### src/rtl/parity_checker_rx.sv
// Serial frame receiver: deframes start/data/parity/stop, rebuilds the data word,
// checks parity and stop bit, and keeps a saturating count of bad frames.
module parity_checker_rx #(
    parameter int DATA_WIDTH = 4,
    parameter bit PARITY_ODD = 1'b0,
    parameter int CNT_WIDTH  = 8
) (
    input  logic                  clk,
    input  logic                  rst,
    input  logic                  bit_en,
    input  logic                  serial_in,
    input  logic                  err_clr,
    output logic [DATA_WIDTH-1:0] data_out,
    output logic                  data_valid,
    output logic                  parity_err,
    output logic                  frame_err,
    output logic                  busy,
    output logic [CNT_WIDTH-1:0]  err_count
);

    typedef enum logic [1:0] {IDLE, DATA, PARITY, STOP} state_t;

    localparam int BW = (DATA_WIDTH > 1) ? $clog2(DATA_WIDTH) : 1;
    localparam logic [BW-1:0]        LAST    = BW'(DATA_WIDTH - 1);
    localparam logic [CNT_WIDTH-1:0] CNT_MAX = '1;

    state_t                  state;
    logic [DATA_WIDTH-1:0]   shreg;
    logic [DATA_WIDTH-1:0]   shift_next;
    logic [BW-1:0]           cnt;
    logic                    run_par;
    logic                    mismatch;
    logic                    frame_bad;

    // LSB-first line: each new bit enters at the MSB and the word shifts right.
    always_comb begin
        shift_next = shreg >> 1;
        shift_next[DATA_WIDTH-1] = serial_in;
    end

    // Error status of the frame completing this cycle, as the flags will show it.
    always_comb begin
        frame_bad = mismatch | ~serial_in;
    end

    always_ff @(posedge clk or posedge rst) begin
        if (rst) begin
            state      <= IDLE;
            shreg      <= '0;
            cnt        <= '0;
            run_par    <= 1'b0;
            mismatch   <= 1'b0;
            data_out   <= '0;
            data_valid <= 1'b0;
            parity_err <= 1'b0;
            frame_err  <= 1'b0;
            busy       <= 1'b0;
            err_count  <= '0;
        end else begin
            data_valid <= 1'b0;

            // Clear beats a simultaneous increment.
            if (err_clr) begin
                err_count <= '0;
            end else if (bit_en && state == STOP && frame_bad && err_count != CNT_MAX) begin
                err_count <= err_count + 1'b1;
            end

            if (bit_en) begin
                case (state)
                    IDLE: begin
                        if (!serial_in) begin
                            state   <= DATA;
                            busy    <= 1'b1;
                            cnt     <= '0;
                            run_par <= 1'b0;
                        end
                    end
                    DATA: begin
                        shreg   <= shift_next;
                        run_par <= run_par ^ serial_in;
                        cnt     <= cnt + 1'b1;
                        if (cnt == LAST) begin
                            state <= PARITY;
                        end
                    end
                    PARITY: begin
                        mismatch <= serial_in ^ run_par ^ PARITY_ODD;
                        state    <= STOP;
                    end
                    STOP: begin
                        data_out   <= shreg;
                        parity_err <= mismatch;
                        frame_err  <= ~serial_in;
                        data_valid <= 1'b1;
                        state      <= IDLE;
                        busy       <= 1'b0;
                    end
                    default: begin
                        state <= IDLE;
                        busy  <= 1'b0;
                    end
                endcase
            end
        end
    end

endmodule

### config.mk
export PLATFORM = ihp-sg13g2
export DESIGN_NAME = parity_checker_rx
export DESIGN_NICKNAME = d
export VERILOG_FILES = /design/src/rtl/parity_checker_rx.sv
export SDC_FILE = /design/constraint.sdc
export NUM_CORES = 1
export LEC_CHECK = 0
export BUFFER_PORTS_ARGS = -buffer_cell sg13g2_buf_2
export CORE_MARGIN = 25
export CORE_UTILIZATION = 30
export DETAILED_ROUTE_END_ITERATION = 8
export SLEW_MARGIN = 10
export SYNTH_ARGS = -nofsm -noshare
export SYNTH_HDL_FRONTEND = slang
export SYNTH_SLANG_ARGS = --single-unit
### constraint.sdc
create_clock -name clk -period 1.2 [get_ports clk]
set_input_delay 0.12 -clock clk [delete_from_list [all_inputs] [get_ports clk]]
set_output_delay 0.12 -clock clk [all_outputs]
set_load 0.1 [all_outputs]
# After elaboration in Yosys (flattened, before gate mapping)
# Index checks and enable logic that the tools add are counted.
# totals
reg_bits	26
output_inout_bits	16
in_bits	5
# classes
n_eq_ne	7
muxes	13
n_addsub	2
n_reduce_logical	13
bitwise_logic	3
# ops
cell	count
two-way mux 8 bit	2
AND reduction 3 bit	3
adder 8 x 1 -> 8 bit, second input constant	1
!= test 8 bit, second input constant	1
case mux 2 bit (4 select lines)	1
== test 2 bit, second input constant	3
two-way mux 2 bit	3
AND reduction 2 bit	3
nonzero test 2 bit	3
two-way mux 1 bit	4
!= test 2 bit, second input constant	2
case mux 1 bit (2 select lines)	2
case mux 2 bit (2 select lines)	1
logical AND 1 bit	3
adder 2 x 1 -> 2 bit, second input constant	1
== test 2 x 1 -> 1 bit, second input constant	1
zero test 2 bit	1
NOT 1 bit	1
OR 1 bit	1
bitwise XOR 1 bit	1

# Depth between registers and ports, before layout
# Gate-level depths: netlist of run 1.
# depth
depth_word	6
depth_mapped	6

# Worst setup path after synthesis of run 1
# No wires, ideal clock.
# synth_timing
path_kind	reg-to-reg
start	register err_count[0]
end	register err_count[6]
path_buffers	0
period_less_slack_ns	1.247
required_time_ns	1.077
stages_incl_launch_ff	5
setup_ns	0.123
setup_slack_ns	-0.047
arrival_ns	1.124
cell_sequence	dfrbpq_1 -> nand2_1 -> nor4_2 -> and4_1 -> nor3_2
# synth_between
elab_chain_len	3
word_cells_on_any_way	6
# synth_lines
element	line_no	source
from (decl)	18	output logic [CNT_WIDTH-1:0] err_count
from (signal assigned)	66	err_count <= err_count + 1'b1;
adder 8 x 1 -> 8 bit / != test 8 bit (equally long branches)	66, 65	
two-way mux 8 bit / logical AND 1 bit (equally long branches)	65	end else if (bit_en && state == STOP && frame_bad && err_count != CNT_MAX) begin
two-way mux 8 bit / nonzero test 2 bit (equally long branches)	-	
# Parallel ways exist; a longest one is shown, timed or not. The select of a mux whose other input is x is not followed.
# A chain may end at the register's enable or synchronous reset.

# Worst setup path after layout of run 1
# layout_timing
start	register state[1]
end	register err_count[1]
# layout_between
elab_chain_len	5
# layout_lines
element	line_no	source
from (decl)	27	state_t state;
from (signal assigned)	48	state <= IDLE;
from (signal assigned)	73	state <= DATA;
from (signal assigned)	84	state <= PARITY;
== test 2 bit	65	
logical AND 1 bit (3 in series)	65	
nonzero test 2 bit (no line)	-	
# Every way passes these cells.

==> metrics.yaml, run 1 <==
run_status: "finished, final reports clean"
hold_class: "in2reg"
fin_util_pct: 35.3
syn_avg_cell_area_um2: 19.1
switching_share_pct: 31.8
drv_slew: 0
tritoncts: "built"
worst_slew_pin_slew_ns: 0.251
synth_cells: 114
cp.arrival_ns: 1.18
routed_via_density: 6.28
fp.dieH_um: 135
crit_start: "state[1]"
cts_root_buffer: "buf_4"
synth_seq_cells: 26
nNetsFinal: 152
fp.dieW_um: 135
grt_max_degree: 9
htreeDepth: 2
cts_num_sinks: 26
power_frac_seq_pct: 58.3
max_freq_mhz: 904
clock_latency_ns: 0.20
top_usage_layer: "Metal2"
cap_violations: 0
p_clk_share_pct: 12.6
initialDrtViolationCount: 64
synth-seq-area-share_pct: 58.5
diodes: 0
finalSetupViolations: 0
port_buffers: 20
cp_cell_sequence: "nand3_1, buf_1, a221oi_1, nand3_1, a21oi_1"
holdWs_ns: 0.112
setup_ws_ns: 0.0935
p_int_uw: 1950
endpoint_kind: "flip-flop"
post-route-min-period_ns: 1.11
drive_gt1_share_pct: 22.3
antenna_found_initial: 0
ir_drop_uv: 5230
initial_core_util_pct: 31.0
syn_to_final_growth_pct: 14.1
grt_pass1_wl_um: 6030
hold_violations: 0
p_per_area_nw_per_um2: 1150
drv_fanout: 0
crit_path_frequent_cell: "nand3_1"
wirelength_um: 3840
overflow: 0
cts.path.max_buffers: 2
slew_headroom_pct: 90.0
finalPower_uw: 2860
grt_use_metal2_pct: 7.71
drtAntennaViolNets: 0
synth_area_um2: 2180
grtUsagemetal3_pct: 4.94
slowest_delay_ns: 0.25
r2r_cells: 5
die_area_um2: 18300
first_global_vias: 955
p_comb_share_pct: 29.2
layout_commonest_cell: "dfrbpq_1"
first_pass_iters: 4
placementRows: 22
place_congestion: 0.509
dp_hpwl_um: 2850
mostFrequentLayoutCells: "dfrbpq_1 (23), buf_2 (21), nand2_1 (13), o21ai_1 (12), inv_1 (11)"
r2r-start: "state[1]"
dp_slack_ns: 0.115
cp.required_ns: 1.28
fin_skew_ns: 0.00733
wl_per_cell_um: 26.0
finalCritPeriodShare_pct: 92.2
cp_max_fo: 6
grt_usage_pct: 3.08
cts-buffers-inserted: 5
crit_type: "reg2reg"
yosys_warnings: 1
use_metal4_pct: 0
dr_total_vias: 930
slowest_stage: "dfrbpq_1"
tap_cells: 0
reg2reg_slack_ns: 0.09
fp.coreArea_um2: 7030
detail_route.drc_violations: 0
p_switching_uw: 909
clk_pin_slew_ns: 0.05
cts_hold_repair.buffers: 0
synth_cell_types: 22
critPathLaunchType: "flip-flop"
endpoint: "err_count[1]"
rr_endpoint: "err_count[1]"
io_pins: 21
p_leak_uw: 0.294
syn_nets: 119
==> power groups by stage <==
| stage | logic, uW | registers [uW] | clock network, uW |
|---|---|---|---|
| 6_report | 834 | 1670 | 360 |
| 5_1_grt | 907 | 1690 | 403 |
| 4_1_cts | 843 | 1660 | 367 |
| 3_5_place_dp | 841 | 1680 | 0 |
| 3_3_place_gp | 828 | 1670 | 0 |
| 2_1_floorplan | 331 | 2020 | 0 |
==> per-layer routing <==
metal | routed length (um) | vias to the layer above
Metal5 | 33 | -
Metal4 | 86 | 5
Metal3 | 1710 | 28
Metal2 | 2020 | 413
Metal1 | - | 484
==> synthesized netlist by cell type, drive strengths merged <==
cell type,count,area (um2)
nand2,13,94.3
or2,1,9.07
a22oi,1,10.8
nor2,5,36.3
nand3,4,36.3
and4,4,58.1
nor2b,7,63.5
and2,1,9.07
nor4,1,21.8
inv,9,49.0
a21o,2,25.4
mux2,8,145
dfrbpq,26,1270
and3,2,25.4
a21oi,9,81.6
buf,2,38.1
o21ai,12,109
a221oi,1,14.5
xnor2,1,14.5
nor3,5,59.9
==> stage by stage <==
step | setup TNS [ns] | instance area, um2 | std cells
floorplan | 0 | 2180 | 114
global placement | 0 | 2380 | 139
detailed placement | 0 | 2380 | 139
CTS | 0 | 2470 | 147
global route | -0.0355 | 2480 | 148
finish | 0 | 2480 | 148
==> critical path, delay by kind of cell, from the launching register on <==
kind	cells	cell delay, ns
and+or+nand+nor	2	0.31
buffers and inverters	1	0.15
AOI/OAI and AO/OA	2	0.27
DFF	1	0.25
==> state kept, by name, summed over array words and instances, names as in the netlist <==
signal,flops
err_count,8
data_out,4
shreg,4
cnt,2
state,2
busy,1
data_valid,1
frame_err,1
mismatch,1
parity_err,1
run_par,1
==> layout make-up <==
cell class / instances / area [um2]
flip-flops and latches: 26 / 1280
clock inverters: 2 / 10.9
repair buffers: 28 / 241
multi-input cells: 77 / 822
clock buffers: 6 / 79.8
fillers: 456 / 4540
inverters: 9 / 49.0
==> cells by family after synthesis <==
kind of cell    count (synthesis)  synth area share, %
buf+inv                        11                 4.00
xor+xnor                        1                0.667
mux                             8                 6.67
compound gates                 25                 11.1
simple gates                   43                 19.0
flops                          26                 58.5
==> what timing repair did <==
item,in CTS,in global routing
setup buffers,0,1
gates resized for setup,0,1
setup endpoints to repair,0,5
==> how the worst min path moves through the flow <==
stage                               to  depth (start not counted)       start  slack [ns]
final                     err_count[1]                          2     err_clr        0.11
after global routing      err_count[1]                          2     err_clr        0.12
after CTS                 err_count[1]                          2     err_clr        0.11
after detailed placement    parity_err                          2  parity_err        0.28
after global placement      parity_err                          2  parity_err        0.27
after floorplan           err_count[1]                          1     err_clr        0.17
No activity file was read; power rests on OpenSTA's default activity.
==> run 2, diff against run 1 <==
- GPL_TIMING_DRIVEN: not set -> 0
==> metrics.yaml, run 2 (synthesis gave the netlist of run 1 again) <==
drv_slew: 0
detail_route.drc_violations: 0
rr_endpoint: "err_count[1]"
initialDrtViolationCount: 46
cts_num_sinks: 26
first_pass_iters: 4
place_congestion: 0.508
setup_ws_ns: 0.0545
reg2reg_slack_ns: 0.05
finalSetupViolations: 0
tap_cells: 0
port_buffers: 20
critPathLaunchType: "flip-flop"
dp_slack_ns: -0.283
endpoint_kind: "flip-flop"
grtUsagemetal3_pct: 4.76
antenna_found_initial: 0
tritoncts: "built"
clk_pin_slew_ns: 0.05
routed_via_density: 6.01
use_metal4_pct: 0
overflow: 0
largest_reg_flops: 8
syn_to_final_growth_pct: 18.0
io_pins: 21
crit_type: "reg2reg"
p_per_area_nw_per_um2: 1130
fin_setup_tns_ns: 0
finalPower_uw: 2900
reg_top3: "err_count: 8 flops, data_out: 4 flops, shreg: 4 flops"
r2r_cells: 8
hold_class: "in2reg"
drv_fanout: 0
hold_violations: 0
dp_cells: 140
slew_headroom_pct: 90.2
fp.dieH_um: 135
grt_usage_pct: 2.98
mostFrequentLayoutCells: "dfrbpq_1 (23), buf_2 (22), nand2_1 (13), o21ai_1 (12), inv_1 (11)"
largest_register: "err_count"
dr_total_vias: 907
endpoint: "err_count[1]"
r2r-start: "state[0]"
grt_max_degree: 9
crit_start: "state[0]"
cts_hold_repair.buffers: 0
cp.arrival_ns: 1.21
cp.required_ns: 1.27
finalCritPeriodShare_pct: 95.5
cts.path.max_buffers: 2
run_status: "finished, final reports clean"
cts-buffers-inserted: 5
grt_use_metal2_pct: 7.46
nNetsFinal: 155
htreeDepth: 2
max_freq_mhz: 873
fp.coreArea_um2: 7030
post-route-min-period_ns: 1.15
ir_drop_uv: 3870
clock_latency_ns: 0.20
dp_hpwl_um: 2850
diodes: 0
p_leak_uw: 0.291
holdWs_ns: 0.104
cap_violations: 0
first_global_vias: 929
fill_cells: 450
initial_core_util_pct: 31.0
worst_slew_pin_slew_ns: 0.246
layout_commonest_cell: "dfrbpq_1"
fp.dieW_um: 135
final_cells: 151
fin_skew_ns: 0.00639
grt_pass1_wl_um: 5870
drtAntennaViolNets: 0
top_usage_layer: "Metal2"
wirelength_um: 3780
cp_max_fo: 8
cts_root_buffer: "buf_4"
drive_gt1_share_pct: 24.5
placementRows: 22
die_area_um2: 18300
wl_per_cell_um: 25.0
==> run 2: cell types whose count changed in the layout (fill, tap and decap cells not counted), sizes merged <==
| cell | change |
|---|---|
| buf | +3 |
==> run 2: final cells by class <==
class	count	area (um2)	share of cell area, %
clock inverters	2	10.9	0.424
flip-flops and latches	26	1280	49.8
repair buffers	30	312	12.2
clock buffers	6	79.8	3.11
plain buffers	1	14.5	0.565
multi-input cells	77	822	32.0
inverters	9	49.0	1.91
==> run 2: routing by layer <==
| metal | routed length [um] | share of wire, % |
|---|---|---|
| Metal5 | 0 | 0 |
| Metal4 | 27 | 0.71 |
| Metal3 | 1710 | 45 |
| Metal2 | 2040 | 54 |
==> run 2: timing repair <==
item / 4_1_cts / 5_1_grt
gates resized for setup: 6 / 2
setup buffers: 3 / 1
gates cloned: 0 / 0
pin swaps: 3 / 3
endpoints found under the setup margin: 12 / 6
==> run 2: worst min path at each step <==
stage	cells past startpoint	to	startpoint
2_1_floorplan	1	err_count[1]	err_clr
3_3_place_gp	2	frame_err	frame_err
3_5_place_dp	2	parity_err	parity_err
4_1_cts	2	frame_err	serial_in
5_1_grt	2	frame_err	serial_in
6_report	2	frame_err	serial_in
==> run 2: power breakdown <==
group          switching [uW]  internal, uW  total [uW]
Combinational             595           291         886
Sequential                121          1540        1660
Clock                     187           168         356
Total                     902          2000        2900
==> run 2: metrics by stage <==
stage | instance area (um2) | util (%)
2_1_floorplan | 2180 | -
3_3_place_gp | 2360 | 33.6
3_5_place_dp | 2410 | 34.2
4_1_cts | 2550 | 36.3
5_1_grt | 2570 | 36.5
6_report | 2570 | 36.5
==> run 2: critical path: stages, from the launching register on <==
cell and delay, ns:
dfrbpq_1 0.21, buf_8 0.10, nand3_1 0.12, buf_4 0.13, buf_16 0.08, a221oi_1 0.10
buf_2 0.13, nand3_1 0.07, a21oi_1 0.09
==> run 3, diff against run 2 <==
- PLACE_DENSITY: not set -> 0.6
==> metrics.yaml, run 3 (synthesis gave the netlist of run 1 again) <==
post-route-min-period_ns: 1.11
tap_cells: 0
fin_util_pct: 36.8
place_congestion: 0.527
final_area_um2: 2580
cts_root_buffer: "buf_4"
cp_max_fo: 8
dp_hpwl_um: 2950
drv_fanout: 0
finalCritPeriodShare_pct: 92.5
cts_num_sinks: 26
mostFrequentLayoutCells: "dfrbpq_1 (22), buf_2 (22), nand2_1 (13), o21ai_1 (12), inv_1 (11)"
routed_via_density: 5.95
htreeDepth: 2
hold_class: "in2reg"
cp_cell_sequence: "buf_8, nand3_1, buf_4, buf_16, a221oi_1, buf_2, buf_1, xnor2_1, nor2_1"
p_per_area_nw_per_um2: 1130
holdWs_ns: 0.109
holdCritStartpoint: "serial_in"
r2r_cells: 9
detail_route.drc_violations: 0
wl_per_cell_um: 25.2
finalSetupViolations: 0
fp.coreArea_um2: 7030
worst_slew_pin_slew_ns: 0.258
overflow: 0
cp.arrival_ns: 1.19
port_buffers: 20
reg2reg_slack_ns: 0.09
fin_skew_ns: 0.00511
fp.dieH_um: 135
drive_gt1_share_pct: 24.0
p_leak_uw: 0.291
placed_area_um2: 2410
cts.path.max_buffers: 2
diodes: 0
fill_cells: 445
wirelength_um: 3890
nNetsFinal: 158
io_pins: 21
r2r-start: "state[0]"
syn_to_final_growth_pct: 18.8
tritoncts: "built"
endpoint_kind: "flip-flop"
critPathLaunchType: "flip-flop"
hold_violations: 0
fin_setup_tns_ns: 0
top_usage_layer: "Metal2"
clock_latency_ns: 0.20
fp.dieW_um: 135
drtAntennaViolNets: 0
rr_endpoint: "err_count[0]"
drv_slew: 0
use_metal4_pct: 0
slowest_delay_ns: 0.21
first_global_vias: 956
finalPower_uw: 2920
largest_register: "err_count"
grt_use_metal2_pct: 7.28
ir_drop_uv: 5960
hold_depth: 2
initialDrtViolationCount: 57
cts_hold_repair.buffers: 0
slew_headroom_pct: 89.7
slowest_stage: "dfrbpq_2"
crit_type: "reg2reg"
max_freq_mhz: 901
die_area_um2: 18300
min_delay_worst_endpoint: "frame_err"
clk_pin_slew_ns: 0.05
initial_core_util_pct: 31.0
antenna_found_initial: 0
cap_violations: 0
largest_reg_flops: 8
placementRows: 22
run_status: "finished, final reports clean"
first_pass_iters: 4
grt_max_degree: 9
reg_top3: "err_count: 8 flops, data_out: 4 flops, shreg: 4 flops"
dr_total_vias: 917
grt_usage_pct: 3.07
cp.required_ns: 1.28
grtUsagemetal3_pct: 5.21
grt_pass1_wl_um: 6120
cts-buffers-inserted: 5
==> run 3: cell type report <==
type | count | area, um2 | area share (%)
Timing Repair Buffer | 33 | 334 | 12.9
Clock inverter | 2 | 10.9 | 0.421
Sequential cell | 26 | 1280 | 49.6
Buffer | 1 | 14.5 | 0.562
Multi-Input combinational cell | 77 | 815 | 31.5
Clock buffer | 6 | 79.8 | 3.09
Inverter | 9 | 49.0 | 1.90
==> run 3: worst max-delay path: cells and delay by family (launching register included) <==
kind	cells	cell delay, ns
buf+inv	5	0.49
flops	1	0.21
compound gates	1	0.10
xor+xnor	1	0.09
simple gates	2	0.13
==> run 3: what timing repair did <==
| item | CTS | global route |
|---|---|---|
| setup buffers | 3 | 4 |
| pin swaps | 3 | 2 |
| endpoints found under the setup margin | 7 | 7 |
| resized for setup | 5 | 3 |
==> run 3: metal layers <==
metal	wire length, um	vias up
Metal1	-	499
Metal2	1990	402
Metal3	1840	16
Metal4	52	0
Metal5	0	-
==> run 3: worst max path at each step <==
stage                      start           end  slack, ns  cells past startpoint
floorplan           err_count[3]  err_count[6]     0.0001                      4
CTS                     state[0]  err_count[1]      0.006                      9
global route            state[0]  err_count[1]     -0.002                      8
detailed placement      state[0]  err_count[1]      -0.27                      8
finish                  state[0]  err_count[0]       0.09                      9
global placement        state[0]  err_count[6]       0.10                      5
==> run 3: per-stage QoR <==
step           cells  worst slack [ns]
6_report         154            0.0903
5_1_grt          154          -0.00209
4_1_cts          151           0.00608
3_5_place_dp     140            -0.272
3_3_place_gp     134             0.102
2_1_floorplan    114          0.000101
==> run 3: where the power goes <==
group	switching, uW	internal [uW]	total [uW]
sequential	121	1540	1670
clock	182	168	350
combinational	601	299	900
